File: config.mk
export PLATFORM = ihp-sg13g2
export DESIGN_NAME = otter_pc_fetch
export DESIGN_NICKNAME = d
export VERILOG_FILES = /design/src/rtl/otter_pc_fetch.sv
export SDC_FILE = /design/constraint.sdc
export NUM_CORES = 1
export LEC_CHECK = 0
export BUFFER_PORTS_ARGS = -buffer_cell sg13g2_buf_4
export CAP_MARGIN = 20
export CORE_UTILIZATION = 35
export CTS_BUF_LIST = sg13g2_buf_2
export DETAILED_ROUTE_END_ITERATION = 16
export HOLD_SLACK_MARGIN = 0.03
export SYNTH_ARGS = -nofsm -noshare
export SYNTH_HDL_FRONTEND = slang
export SYNTH_SLANG_ARGS = --single-unit
File: constraint.sdc
create_clock -name clk_i -period 1.4 [get_ports clk_i]
set_input_delay 0.07 -clock clk_i [delete_from_list [all_inputs] [get_ports clk_i]]
set_output_delay 0.07 -clock clk_i [all_outputs]
set_load 0.1 [all_outputs]
File: src/rtl/otter_pc_fetch.sv
// otter_pc_fetch: architectural PC, next-PC select and req/gnt/rvalid instruction fetch.
// INSTRET_INIT lets an instance start the retire counter elsewhere than zero.
module otter_pc_fetch #(
  parameter logic [31:0] RESET_VEC    = 32'h0000_0000,
  parameter logic [31:0] INSTRET_INIT = 32'h0000_0000
) (
  input  logic        clk_i,
  input  logic        rst_ni,
  input  logic [2:0]  pc_source_i,
  input  logic [31:0] jal_i,
  input  logic [31:0] branch_i,
  input  logic [31:0] jalr_i,
  input  logic [31:0] mtvec_i,
  input  logic [31:0] mepc_i,
  input  logic        pc_write_i,
  output logic        imem_req_o,
  output logic [31:0] imem_addr_o,
  input  logic        imem_gnt_i,
  input  logic        imem_rvalid_i,
  input  logic [31:0] imem_rdata_i,
  output logic [31:0] instr_o,
  output logic        instr_valid_o,
  output logic [31:0] pc_o,
  output logic [31:0] pc_plus4_o,
  output logic        misalign_o,
  output logic [31:0] instret_o
);
  typedef enum logic [1:0] {IDLE, REQ, WAIT, HOLD} state_e;
  state_e      state_q, state_d;
  logic [31:0] pc_q, pc_d, instr_q, instr_d, instret_q, instret_d, target;
  logic        req_q, valid_q, mis_q, mis_d;
  assign pc_plus4_o    = pc_q + 32'd4;
  assign pc_o          = pc_q;
  assign imem_addr_o   = pc_q;
  assign imem_req_o    = req_q;
  assign instr_o       = instr_q;
  assign instr_valid_o = valid_q;
  assign misalign_o    = mis_q;
  assign instret_o     = instret_q;
  always_comb
    target = pc_source_i == 3'd1 ? jalr_i   :
             pc_source_i == 3'd2 ? branch_i :
             pc_source_i == 3'd3 ? jal_i    :
             pc_source_i == 3'd4 ? mtvec_i  :
             pc_source_i == 3'd5 ? mepc_i   : pc_plus4_o;
  // Responses without a grant in REQ, and any response in IDLE/HOLD, are stale.
  always_comb begin
    state_d   = state_q;
    pc_d      = pc_q;
    instr_d   = instr_q;
    instret_d = instret_q;
    mis_d     = 1'b0;
    case (state_q)
      IDLE: state_d = REQ;
      REQ: if (imem_gnt_i) begin
        state_d = imem_rvalid_i ? HOLD : WAIT;
        instr_d = imem_rvalid_i ? imem_rdata_i : instr_q;
      end
      WAIT: if (imem_rvalid_i) begin
        state_d = HOLD;
        instr_d = imem_rdata_i;
      end
      HOLD: if (pc_write_i) begin
        if (target[1:0] == 2'b00) begin
          pc_d      = target;
          instret_d = instret_q + 32'd1;
          state_d   = REQ;
        end else mis_d = 1'b1;
      end
    endcase
  end
  always_ff @(posedge clk_i or negedge rst_ni)
    if (!rst_ni) begin
      state_q   <= IDLE;
      pc_q      <= RESET_VEC;
      instr_q   <= '0;
      instret_q <= INSTRET_INIT;
      req_q     <= 1'b0;
      valid_q   <= 1'b0;
      mis_q     <= 1'b0;
    end else begin
      state_q   <= state_d;
      pc_q      <= pc_d;
      instr_q   <= instr_d;
      instret_q <= instret_d;
      req_q     <= state_d == REQ;
      valid_q   <= state_d == HOLD;
      mis_q     <= mis_d;
    end
endmodule

==> metrics.csv, run 1 <==
stage,metric,value,unit
routing,# DRC,0,
timing,Worst slew margin,86.3,%
worst_setup_path,Setup CP Type,flop to output pin,
clock_tree,CTS Sinks,101,
clock_tree,TritonCTS Buffers,17,
timing,Max Clk Rate,560,MHz
cells_and_area,Finished Core Util,62.2,%
place,Routability Congestion,0.583,
yosys,post-synthesis register bit count,101,
place,Post-Place Setup Slack,-0.0637,ns
yosys,Synthesis Warnings,1,
status,violated checks,"max-fanout violations, negative setup slack",
timing,final setup fails,45,
cells_and_area,number of diodes,0,
worst_setup_path,Crit Path Max Fanout,5,
pwr,Switch Pwr,0.00973,W
yosys,sequential share of the synthesized area,41.1,%
pwr,PD cells,911,mW/mm^2
worst_setup_path,critical path startpoint category,flop,
worst_setup_path,Crit path largest cell delay,0.22,ns
worst_setup_path,nature of the critical path endpoint,output pin,
worst_setup_path,most frequent CP cell,buf_8,
hold_path,min-delay worst type,input pin to flop,
clock_tree,later-pin clock latency in the skew report,0.38,ns
pwr,Sw Ratio,51.2,%
routing,antenna violation net count after detailed routing,0,
floorplanning,# Taps,0,
grt,GR Layer Usage Metal4,0.163,%
cells_and_area,Syn-to-layout area delta,73.2,%
place,# port buffers,362,
grt,GRT Max-Usage Layer,Metal2,
grt,vias in the first global route,8231,
floorplanning,# rows,48,
timing,fin crit share,128,%
flow_run,Max Cap Violations,0,
worst_setup_path,Crit path max-delay family,simple AND/OR/NAND/NOR gates,
routing,via count,7981,
worst_setup_path,R2R Setup Slk,-0.24,ns
timing,pins over their fanout limit,1,
worst_setup_path,CP Cell Sequence,"and4_2, buf_2, buf_8, nand4_1, buf_4, nor2_2, nand2_2, xnor2_1, buf_8",
routing,final WL,44900,um
pwr,Clock power frac,5.2,%
worst_setup_path,Crit path buffers/inverters,4,
routing,Pre-antenna DRT Iters,5,
place,Placed Area,0.0181,mm^2
routing,drt wl/cell,32.3,um
clock_tree,H-tree levels,4,
timing,clock skew,0.0233,ns
timing,hold slack,0.0637,ns
timing,Setup TNS,-8.99,ns
clock_tree,CTS tree,done,
timing,final setup margin,-0.387,ns
pwr,Comb power frac,64.8,%
grt,Metal3 Use GR,19.4,%
floorplanning,Die ar.,0.0486,mm^2
grt,Metal2 usage,28.9,%
yosys,Mean Syn Cell Area,15.3,um^2
pwr,VDD IR max,0.0122,V
routing,via/cell ratio,5.75,
cells_and_area,"commonest non-fill, non-tap cells in the layout","buf_4, buf_1, dlygate4sd3_1",
pwr,Lkg Pwr,995,nW
timing,RSZ-0062 raised after global routing,yes,
pwr,Reg power frac,29.9,%
place,post-DP HPWL,35700,um
grt,initial antenna violation count,0,
cells_and_area,fraction of layout cells with a size suffix above 1,38.0,%
timing,"Hold Vio Cnt, Final",0,
worst_setup_path,required time of the critical path,1.33,ns
grt,grt ovf,0,
grt,largest net degree at the start of global routing,17,
cells_and_area,Finished Cell Area,0.0208,mm^2
clock_tree,clock-pin slew on the worst setup and hold paths,0.10,ns
cells_and_area,"most common cell after layout, fill and taps aside",buf_4,
routing,First DRT Iteration DRCs,510,
timing,"Slew Viols, Final",0,
worst_setup_path,slowest cell on the critical path,dfrbpq_2,
grt,first-pass GRT wire length,64200,um
floorplanning,chip height,220,um
floorplanning,Chip Width,220,um
clock_tree,Max clock buf depth,2,
yosys,Mapped Area,0.0120,mm^2
worst_setup_path,crit path DAT,1.72,ns
yosys,Yosys cell types,31,
timing,minimum clock period,1.79,ns
floorplanning,starting density of the core,35.9,%
cells_and_area,Nets,1576,
status,status,finished with violations,
yosys,syn_nets,989,
clock_tree,CTS root buf,buf_2,
yosys,synthesized instance count,789,
floorplanning,core area,0.0335,mm^2
grt,gr usage total,11.9,%
timing,Worst-Margin Slew,0.344,ns
floorplanning,top-level port count,363,
pwr,Int Power,0.00927,W
power groups by stage:
stage / clock [W] / combinational [W] / sequential, W
finish: 0.000994 / 0.0123 / 0.00568
global placement: 0 / 0.0115 / 0.00573
global route: 0.00114 / 0.0127 / 0.00575
CTS: 0.00103 / 0.0122 / 0.00566
detailed placement: 0 / 0.0115 / 0.00576
floorplan: 0 / 0.00479 / 0.00910
synthesized netlist by cell type (all sizes together):
library cell,n,area (um^2)
and2,13,118
xor2,13,189
mux2,50,907
nand2,45,327
nand4,21,229
buf,101,780
dfrbpq,101,4950
nor2b,8,72.6
a21o,13,165
a221oi,29,421
inv,28,152
and3,10,127
a21oi,59,535
or4,3,43.5
nand3,35,318
o21ai,63,572
xnor2,48,697
nor4,7,87.1
nand2b,48,435
a22oi,28,304
nor2,36,261
or2,8,72.6
nand3b,1,12.7
nor3,13,118
mux4,1,38.1
and4,7,103
metrics by stage:
stage,power (W),instances
after detailed placement,0.0173,1211
after CTS,0.0189,1351
after global routing,0.0196,1388
final,0.0190,1388
after floorplan,0.0139,789
after global placement,0.0172,1211
path summary, 6_finish.rpt:
| check | cells after the start | to | startpoint |
|---|---|---|---|
| max reg2reg | 12 | imem_addr_o[7] | imem_addr_o[4] |
| min reg2reg | 1 | instret_o[31] | instret_o[31] |
| min | 5 | imem_addr_o[17] | mepc_i[17] |
| max | 9 | pc_plus4_o[25] | imem_addr_o[4] |
| min in group asynchronous | 2 | imem_req_o | rst_ni |
| max in group asynchronous | 4 | instret_o[15] | rst_ni |
sequential cells by signal (all words and copies together), names as in the netlist:
signal / count
state_q: 2
instret_o: 32
imem_req_o: 1
misalign_o: 1
instr_valid_o: 1
imem_addr_o: 32
instr_o: 32
kinds of logic after synthesis:
group / Yosys count / share of synthesized area [%]
multiplexers: 51 / 7.86
XOR/XNOR: 61 / 7.36
buffers and inverters: 129 / 7.75
AO/OA/AOI/OAI: 192 / 16.6
flip-flops: 101 / 41.1
AND/OR/NAND/NOR: 255 / 19.3
area by class of cell:
| class | instances | area (um^2) |
|---|---|---|
| clock inverters | 11 | 59.9 |
| fillers | 1733 | 12700 |
| flip-flops and latches | 101 | 5020 |
| clock buffers | 20 | 181 |
| repair buffers | 669 | 9100 |
| inverters | 28 | 154 |
| multi-input cells | 559 | 6340 |
tightest hold or removal path: stages:
cell and delay [ns]:
buf_4 0.06, a21oi_1 0.08, o21ai_1 0.09, o21ai_1 0.06
a22oi_1 0.05
what timing repair did:
item	CTS	global route
setup buffers	27	35
pin swaps	25	45
hold buffers	82	12
gates resized for setup	48	45
hold endpoints to repair	65	12
endpoints found under the setup margin	44	78
routing by layer:
metal	vias up	part of all wire, %	wire length (um)
Metal1	4010	-	-
Metal4	2	3.3	1470
Metal5	-	0.022	10
Metal2	3749	51	23100
Metal3	220	45	20300
(Power assumes the default switching activity.)
==> run 2: changes to the inputs <==
--- a/config.mk
+++ b/config.mk
@@ -7,6 +7,7 @@
 export LEC_CHECK = 0
 export BUFFER_PORTS_ARGS = -buffer_cell sg13g2_buf_4
 export CAP_MARGIN = 20
+export CORE_MARGIN = 20
 export CORE_UTILIZATION = 35
 export CTS_BUF_LIST = sg13g2_buf_2
 export DETAILED_ROUTE_END_ITERATION = 16
==> metrics.csv, run 2 (same netlist as run 1, synthesis figures left out) <==
stage,metric,value,unit,change
status,status,finished with violations,,
status,violated checks,"max-fanout violations, negative setup slack",,
timing,RSZ-0062 raised after global routing,yes,,
floorplanning,# rows,48,,unchanged
hold_path,min-delay worst type,input pin to flop,,
worst_setup_path,crit path DAT,1.66,ns,-0.06 ns
grt,grt ovf,0,,unchanged
routing,antenna violation net count after detailed routing,0,,unchanged
grt,vias in the first global route,8098,,-1.6%
floorplanning,top-level port count,363,,unchanged
floorplanning,Chip Width,225,um,+2.3%
place,post-DP HPWL,37000,um,+3.5%
cells_and_area,number of diodes,0,,unchanged
place,# port buffers,362,,unchanged
timing,Worst slew margin,85.4,%,-0.85 points
timing,Max Clk Rate,577,MHz,+3.2%
floorplanning,Die ar.,0.0508,mm^2,+4.6%
worst_setup_path,Setup CP Type,flop to output pin,,
routing,DR WL Metal4,1020,um,-31%
cells_and_area,Syn-to-layout area delta,72.8,%,
clock_tree,Max clock buf depth,2,,unchanged
timing,"Slew Viols, Final",0,,unchanged
worst_setup_path,Crit Path Max Fanout,5,,unchanged
pwr,VDD IR max,0.0151,V,+24%
floorplanning,core area,0.0335,mm^2,unchanged
grt,first-pass GRT wire length,65600,um,+2.1%
routing,via/cell ratio,5.68,,-1.1%
grt,largest net degree at the start of global routing,17,,unchanged
routing,Metal3 WL,20300,um,-0.33%
place,Placed Area,0.0181,mm^2,-0.28%
clock_tree,CTS tree,done,,
cells_and_area,"most common cell after layout, fill and taps aside",buf_4,,
floorplanning,# Taps,0,,unchanged
timing,"Hold Vio Cnt, Final",0,,unchanged
timing,final setup margin,-0.332,ns,+0.0549 ns
cells_and_area,Finished Cell Area,0.0208,mm^2,-0.24%
worst_setup_path,critical path startpoint category,flop,,
floorplanning,starting density of the core,35.9,%,unchanged
worst_setup_path,nature of the critical path endpoint,output pin,,
timing,hold slack,0.0735,ns,+0.00981 ns
timing,clock skew,0.0304,ns,+0.00707 ns
pwr,Lkg Pwr,1000,nW,+0.45%
timing,Worst-Margin Slew,0.365,ns,+0.0213 ns
routing,via count,7964,,-0.21%
routing,Pre-antenna DRT Iters,5,,unchanged
timing,minimum clock period,1.73,ns,-0.0549 ns
clock_tree,CTS Sinks,101,,unchanged
clock_tree,H-tree levels,4,,unchanged
timing,pins over their fanout limit,1,,unchanged
floorplanning,chip height,225,um,+2.3%
flow_run,Max Cap Violations,0,,unchanged
timing,final setup fails,32,,-29%
timing,fin crit share,124,%,-3.9 points
place,Routability Congestion,0.597,,+2.5%
clock_tree,CTS root buf,buf_2,,
routing,final WL,45900,um,+2.3%
cells_and_area,Nets,1588,,+0.76%
cells_and_area,fraction of layout cells with a size suffix above 1,37.1,%,-0.85 points
routing,First DRT Iteration DRCs,416,,-18%
pwr,PD cells,914,mW/mm^2,+0.27%
routing,drt wl/cell,32.8,um,+1.3%
clock_tree,clock-pin slew on the worst setup and hold paths,0.10,ns,about the same
grt,initial antenna violation count,0,,unchanged
routing,# DRC,0,,unchanged
cells_and_area,"commonest non-fill, non-tap cells in the layout","buf_4, buf_1, dlygate4sd3_1",,
worst_setup_path,required time of the critical path,1.33,ns,about the same
grt,gr usage total,11.6,%,-0.27 points
clock_tree,TritonCTS Buffers,17,,unchanged
clock_tree,later-pin clock latency in the skew report,0.37,ns,about the same
routing,WL Metal2,24600,um,+6.7%
run 2: cell types whose count changed in the layout (fill, tap and decap cells not counted), sizes merged:
cell	delta
buf	+11
dlygate4sd3	+2
run 2: layer usage:
metal	global-route usage, %	vias to the layer above	share of wire, %
Metal4	0.0258	2	2.2
Metal1	-	4036	-
Metal2	29.4	3760	54
Metal5	0	-	0.017
Metal3	18.3	166	44
run 2: path summary, 6_finish.rpt:
kind | from | end | slack (ns) | depth (start not counted)
max reg2reg | imem_addr_o[4] | imem_addr_o[22] | -0.09 | 9
max in group asynchronous | rst_ni | imem_addr_o[22] | 0.61 | 4
min reg2reg | instret_o[31] | instret_o[31] | 0.28 | 1
min in group asynchronous | rst_ni | instr_o[12] | 0.31 | 2
max | imem_addr_o[4] | pc_plus4_o[18] | -0.33 | 7
min | mtvec_i[11] | imem_addr_o[11] | 0.07 | 5
run 2: worst max-delay path, stage by stage, from the launching register on:
cell and delay [ns]:
dfrbpq_2 0.22, and4_2 0.22, buf_8 0.09, nand4_1 0.17, nor2_2 0.19, nand2_2 0.11, xnor2_1 0.15, buf_8 0.15
run 2: repair_timing:
action / in CTS / in global routing
endpoints found under the setup margin: 32 / 70
pin swaps: 28 / 44
setup buffers: 28 / 37
hold buffers: 81 / 15
gates resized for setup: 43 / 35
hold endpoints to repair: 66 / 10
run 2: area by class of cell:
type                    count  area, um^2
fillers                  1716       12700
inverters                  28         152
clock inverters            11        59.9
clock buffers              21         191
flip-flops and latches    101        5020
repair buffers            681        9040
multi-input cells         559        6330
run 2: report_power, final:
part           switching [W]  internal [W]
sequential          0.000467       0.00523
combinational        0.00860       0.00370
clock               0.000690      0.000316
total                0.00976       0.00924
run 2: stage by stage:
step | utilization (%) | instances | power [W] | worst slack (ns) | TNS [ns]
4_1_cts | 60.1 | 1357 | 0.0188 | -0.324 | -5.57
2_1_floorplan | - | 789 | 0.0139 | -0.708 | -18.29
3_3_place_gp | 53.9 | 1217 | 0.0172 | 0.00562 | 0
3_5_place_dp | 53.9 | 1217 | 0.0173 | -0.0207 | -0.0421
6_report | 62.0 | 1401 | 0.0190 | -0.332 | -5.81
5_1_grt | 62.0 | 1401 | 0.0196 | -0.470 | -11.25
==> run 3: changes to the inputs <==
--- a/config.mk
+++ b/config.mk
@@ -12,6 +12,7 @@
 export CTS_BUF_LIST = sg13g2_buf_2
 export DETAILED_ROUTE_END_ITERATION = 16
 export HOLD_SLACK_MARGIN = 0.03
+export MAX_ROUTING_LAYER = Metal4
 export SYNTH_ARGS = -nofsm -noshare
 export SYNTH_HDL_FRONTEND = slang
 export SYNTH_SLANG_ARGS = --single-unit
==> metrics.csv, run 3 (same netlist as run 1, synthesis figures left out) <==
stage,metric,value,unit,change
timing,Max Clk Rate,577,MHz,about the same
place,Post-Place Cells,1217,,unchanged
hold_path,min-delay worst type,input pin to flop,,
cells_and_area,Finished Cell Area,0.0208,mm^2,+0.20%
cells_and_area,fraction of layout cells with a size suffix above 1,37.3,%,+0.19 points
timing,minimum clock period,1.73,ns,+0.000431 ns
pwr,PD cells,912,mW/mm^2,-0.15%
routing,drt wl/cell,32.8,um,+0.22%
cells_and_area,Nets,1589,,+0.063%
cells_and_area,Syn-to-layout area delta,73.1,%,
routing,# DRC,0,,unchanged
timing,Worst slew margin,85.8,%,+0.31 points
timing,final setup margin,-0.332,ns,-0.000431 ns
floorplanning,Die ar.,0.0508,mm^2,unchanged
timing,Worst-Margin Slew,0.357,ns,-0.00770 ns
timing,fin crit share,124,%,about the same
flow_run,Max Cap Violations,0,,unchanged
timing,hold slack,0.0628,ns,-0.0106 ns
status,status,finished with violations,,
cells_and_area,"most common cell after layout, fill and taps aside",buf_4,,
clock_tree,clock-pin slew on the worst setup and hold paths,0.10,ns,about the same
place,# port buffers,362,,unchanged
grt,gr usage total,16.1,%,+4.5 points
place,post-DP HPWL,37000,um,unchanged
timing,final setup fails,32,,unchanged
pwr,Switch Pwr,0.00976,W,about the same
cells_and_area,Finished Core Util,62.1,%,+0.12 points
worst_setup_path,Setup CP Type,flop to output pin,,
pwr,Clock power frac,5.3,%,about the same
routing,WL Metal2,24400,um,-0.89%
pwr,Sw Ratio,51.3,%,about the same
grt,first-pass GRT wire length,65600,um,about the same
floorplanning,starting density of the core,35.9,%,unchanged
cells_and_area,Storage cell area,0.00502,mm^2,unchanged
timing,pins over their fanout limit,1,,unchanged
floorplanning,top-level port count,363,,unchanged
cells_and_area,multi-input logic area,0.00634,mm^2,+0.11%
place,Placed Area,0.0181,mm^2,unchanged
grt,grt ovf,0,,unchanged
clock_tree,CTS root buf,buf_2,,
cells_and_area,"commonest non-fill, non-tap cells in the layout","buf_4, buf_1, dlygate4sd3_1",,
pwr,Reg power frac,30.0,%,about the same
floorplanning,chip height,225,um,unchanged
clock_tree,later-pin clock latency in the skew report,0.38,ns,about the same
cells_and_area,fillers,1717,,+0.058%
pwr,Comb power frac,64.8,%,about the same
timing,"Hold Vio Cnt, Final",0,,unchanged
timing,RSZ-0062 raised after global routing,yes,,
cells_and_area,number of diodes,0,,unchanged
routing,via count,7982,,+0.23%
routing,Metal3 WL,20200,um,about the same
floorplanning,# rows,48,,unchanged
grt,initial antenna violation count,0,,unchanged
grt,vias in the first global route,8169,,+0.88%
worst_setup_path,required time of the critical path,1.33,ns,about the same
routing,DR WL Metal4,1390,um,+37%
cells_and_area,Final Non-Filler Cells,1402,,+0.071%
clock_tree,CTS tree,done,,
clock_tree,TritonCTS Buffers,17,,unchanged
worst_setup_path,critical path startpoint category,flop,,
clock_tree,Max clock buf depth,2,,unchanged
place,Routability Congestion,0.750,,+26%
routing,antenna violation net count after detailed routing,0,,unchanged
routing,final WL,46000,um,+0.29%
worst_setup_path,nature of the critical path endpoint,output pin,,
floorplanning,core area,0.0335,mm^2,unchanged
floorplanning,Chip Width,225,um,unchanged
worst_setup_path,crit path DAT,1.66,ns,about the same
status,violated checks,"max-fanout violations, negative setup slack",,
clock_tree,CTS Sinks,101,,unchanged
timing,"Slew Viols, Final",0,,unchanged
routing,via/cell ratio,5.69,,+0.15%
worst_setup_path,Crit Path Max Fanout,4,,-1
pwr,VDD IR max,0.0151,V,+0.17%
routing,Pre-antenna DRT Iters,4,,-1
pwr,Int Power,0.00925,W,about the same
timing,Setup TNS,-5.97,ns,-0.162 ns
routing,First DRT Iteration DRCs,453,,+8.9%
clock_tree,H-tree levels,4,,unchanged
pwr,Lkg Pwr,998,nW,-0.21%
timing,clock skew,0.0271,ns,-0.00329 ns
grt,largest net degree at the start of global routing,17,,unchanged
floorplanning,# Taps,0,,unchanged
-- run 3: cell types whose count changed in the layout (fill, tap and decap cells not counted) --
cell           delta
buf_1             -2
buf_2             +1
buf_8             +1
dlygate4sd3_1     +1
nor3_1            -1
nor3_2            +1
-- run 3: critical path, cell delays in order, from the launching register on --
cell and delay, ns:
dfrbpq_2 0.22, and4_2 0.22, and4_2 0.21, and4_1 0.18, nand3_1 0.16, xnor2_1 0.15
buf_8 0.14
-- run 3: per-layer routing --
layer / vias to the layer above / track usage [%] / part of all wire [%]
Metal5: - / - / 0
Metal3: 203 / 18.3 / 44
Metal4: 0 / 0.0258 / 3.0
Metal2: 3737 / 29.3 / 53
Metal1: 4042 / - / -
-- run 3: timing repair --
item,CTS,global route
setup buffers,28,37
hold buffers,81,16
setup endpoints to repair,32,70
gates resized for setup,43,39
pin swaps,28,45
endpoints found under the hold margin,66,11
-- run 3: through the flow --
step           setup slack [ns]  power [W]
4_1_cts                  -0.324     0.0188
3_5_place_dp            -0.0207     0.0173
5_1_grt                  -0.470     0.0196
3_3_place_gp            0.00562     0.0172
6_report                 -0.332     0.0190
2_1_floorplan            -0.708     0.0139
-- run 3: final timing paths --
kind	start	end	slack [ns]	depth (start not counted)
worst max-delay path	imem_addr_o[4]	pc_plus4_o[30]	-0.33	6
worst min-delay path	jal_i[9]	imem_addr_o[9]	0.06	5
worst max register to register	imem_addr_o[4]	imem_addr_o[22]	-0.09	9
worst min register to register	instret_o[31]	instret_o[31]	0.28	1
max in group asynchronous	rst_ni	imem_addr_o[21]	0.61	4
min in group asynchronous	rst_ni	instr_o[12]	0.30	2
-- run 3: area by class of cell --
class,count,share of cell area (%)
clock buffers,21,0.914
repair buffers,682,43.6
multi-input cells,559,30.4
clock inverters,11,0.287
flip-flops and latches,101,24.1
inverters,28,0.732
-- run 3: power groups by stage --
stage	clock, W	sequential (W)	combinational (W)
finish	0.00100	0.00570	0.0123
floorplan	0	0.00910	0.00479
global route	0.00114	0.00577	0.0127
global placement	0	0.00573	0.0115
CTS	0.00103	0.00567	0.0121
detailed placement	0	0.00577	0.0115
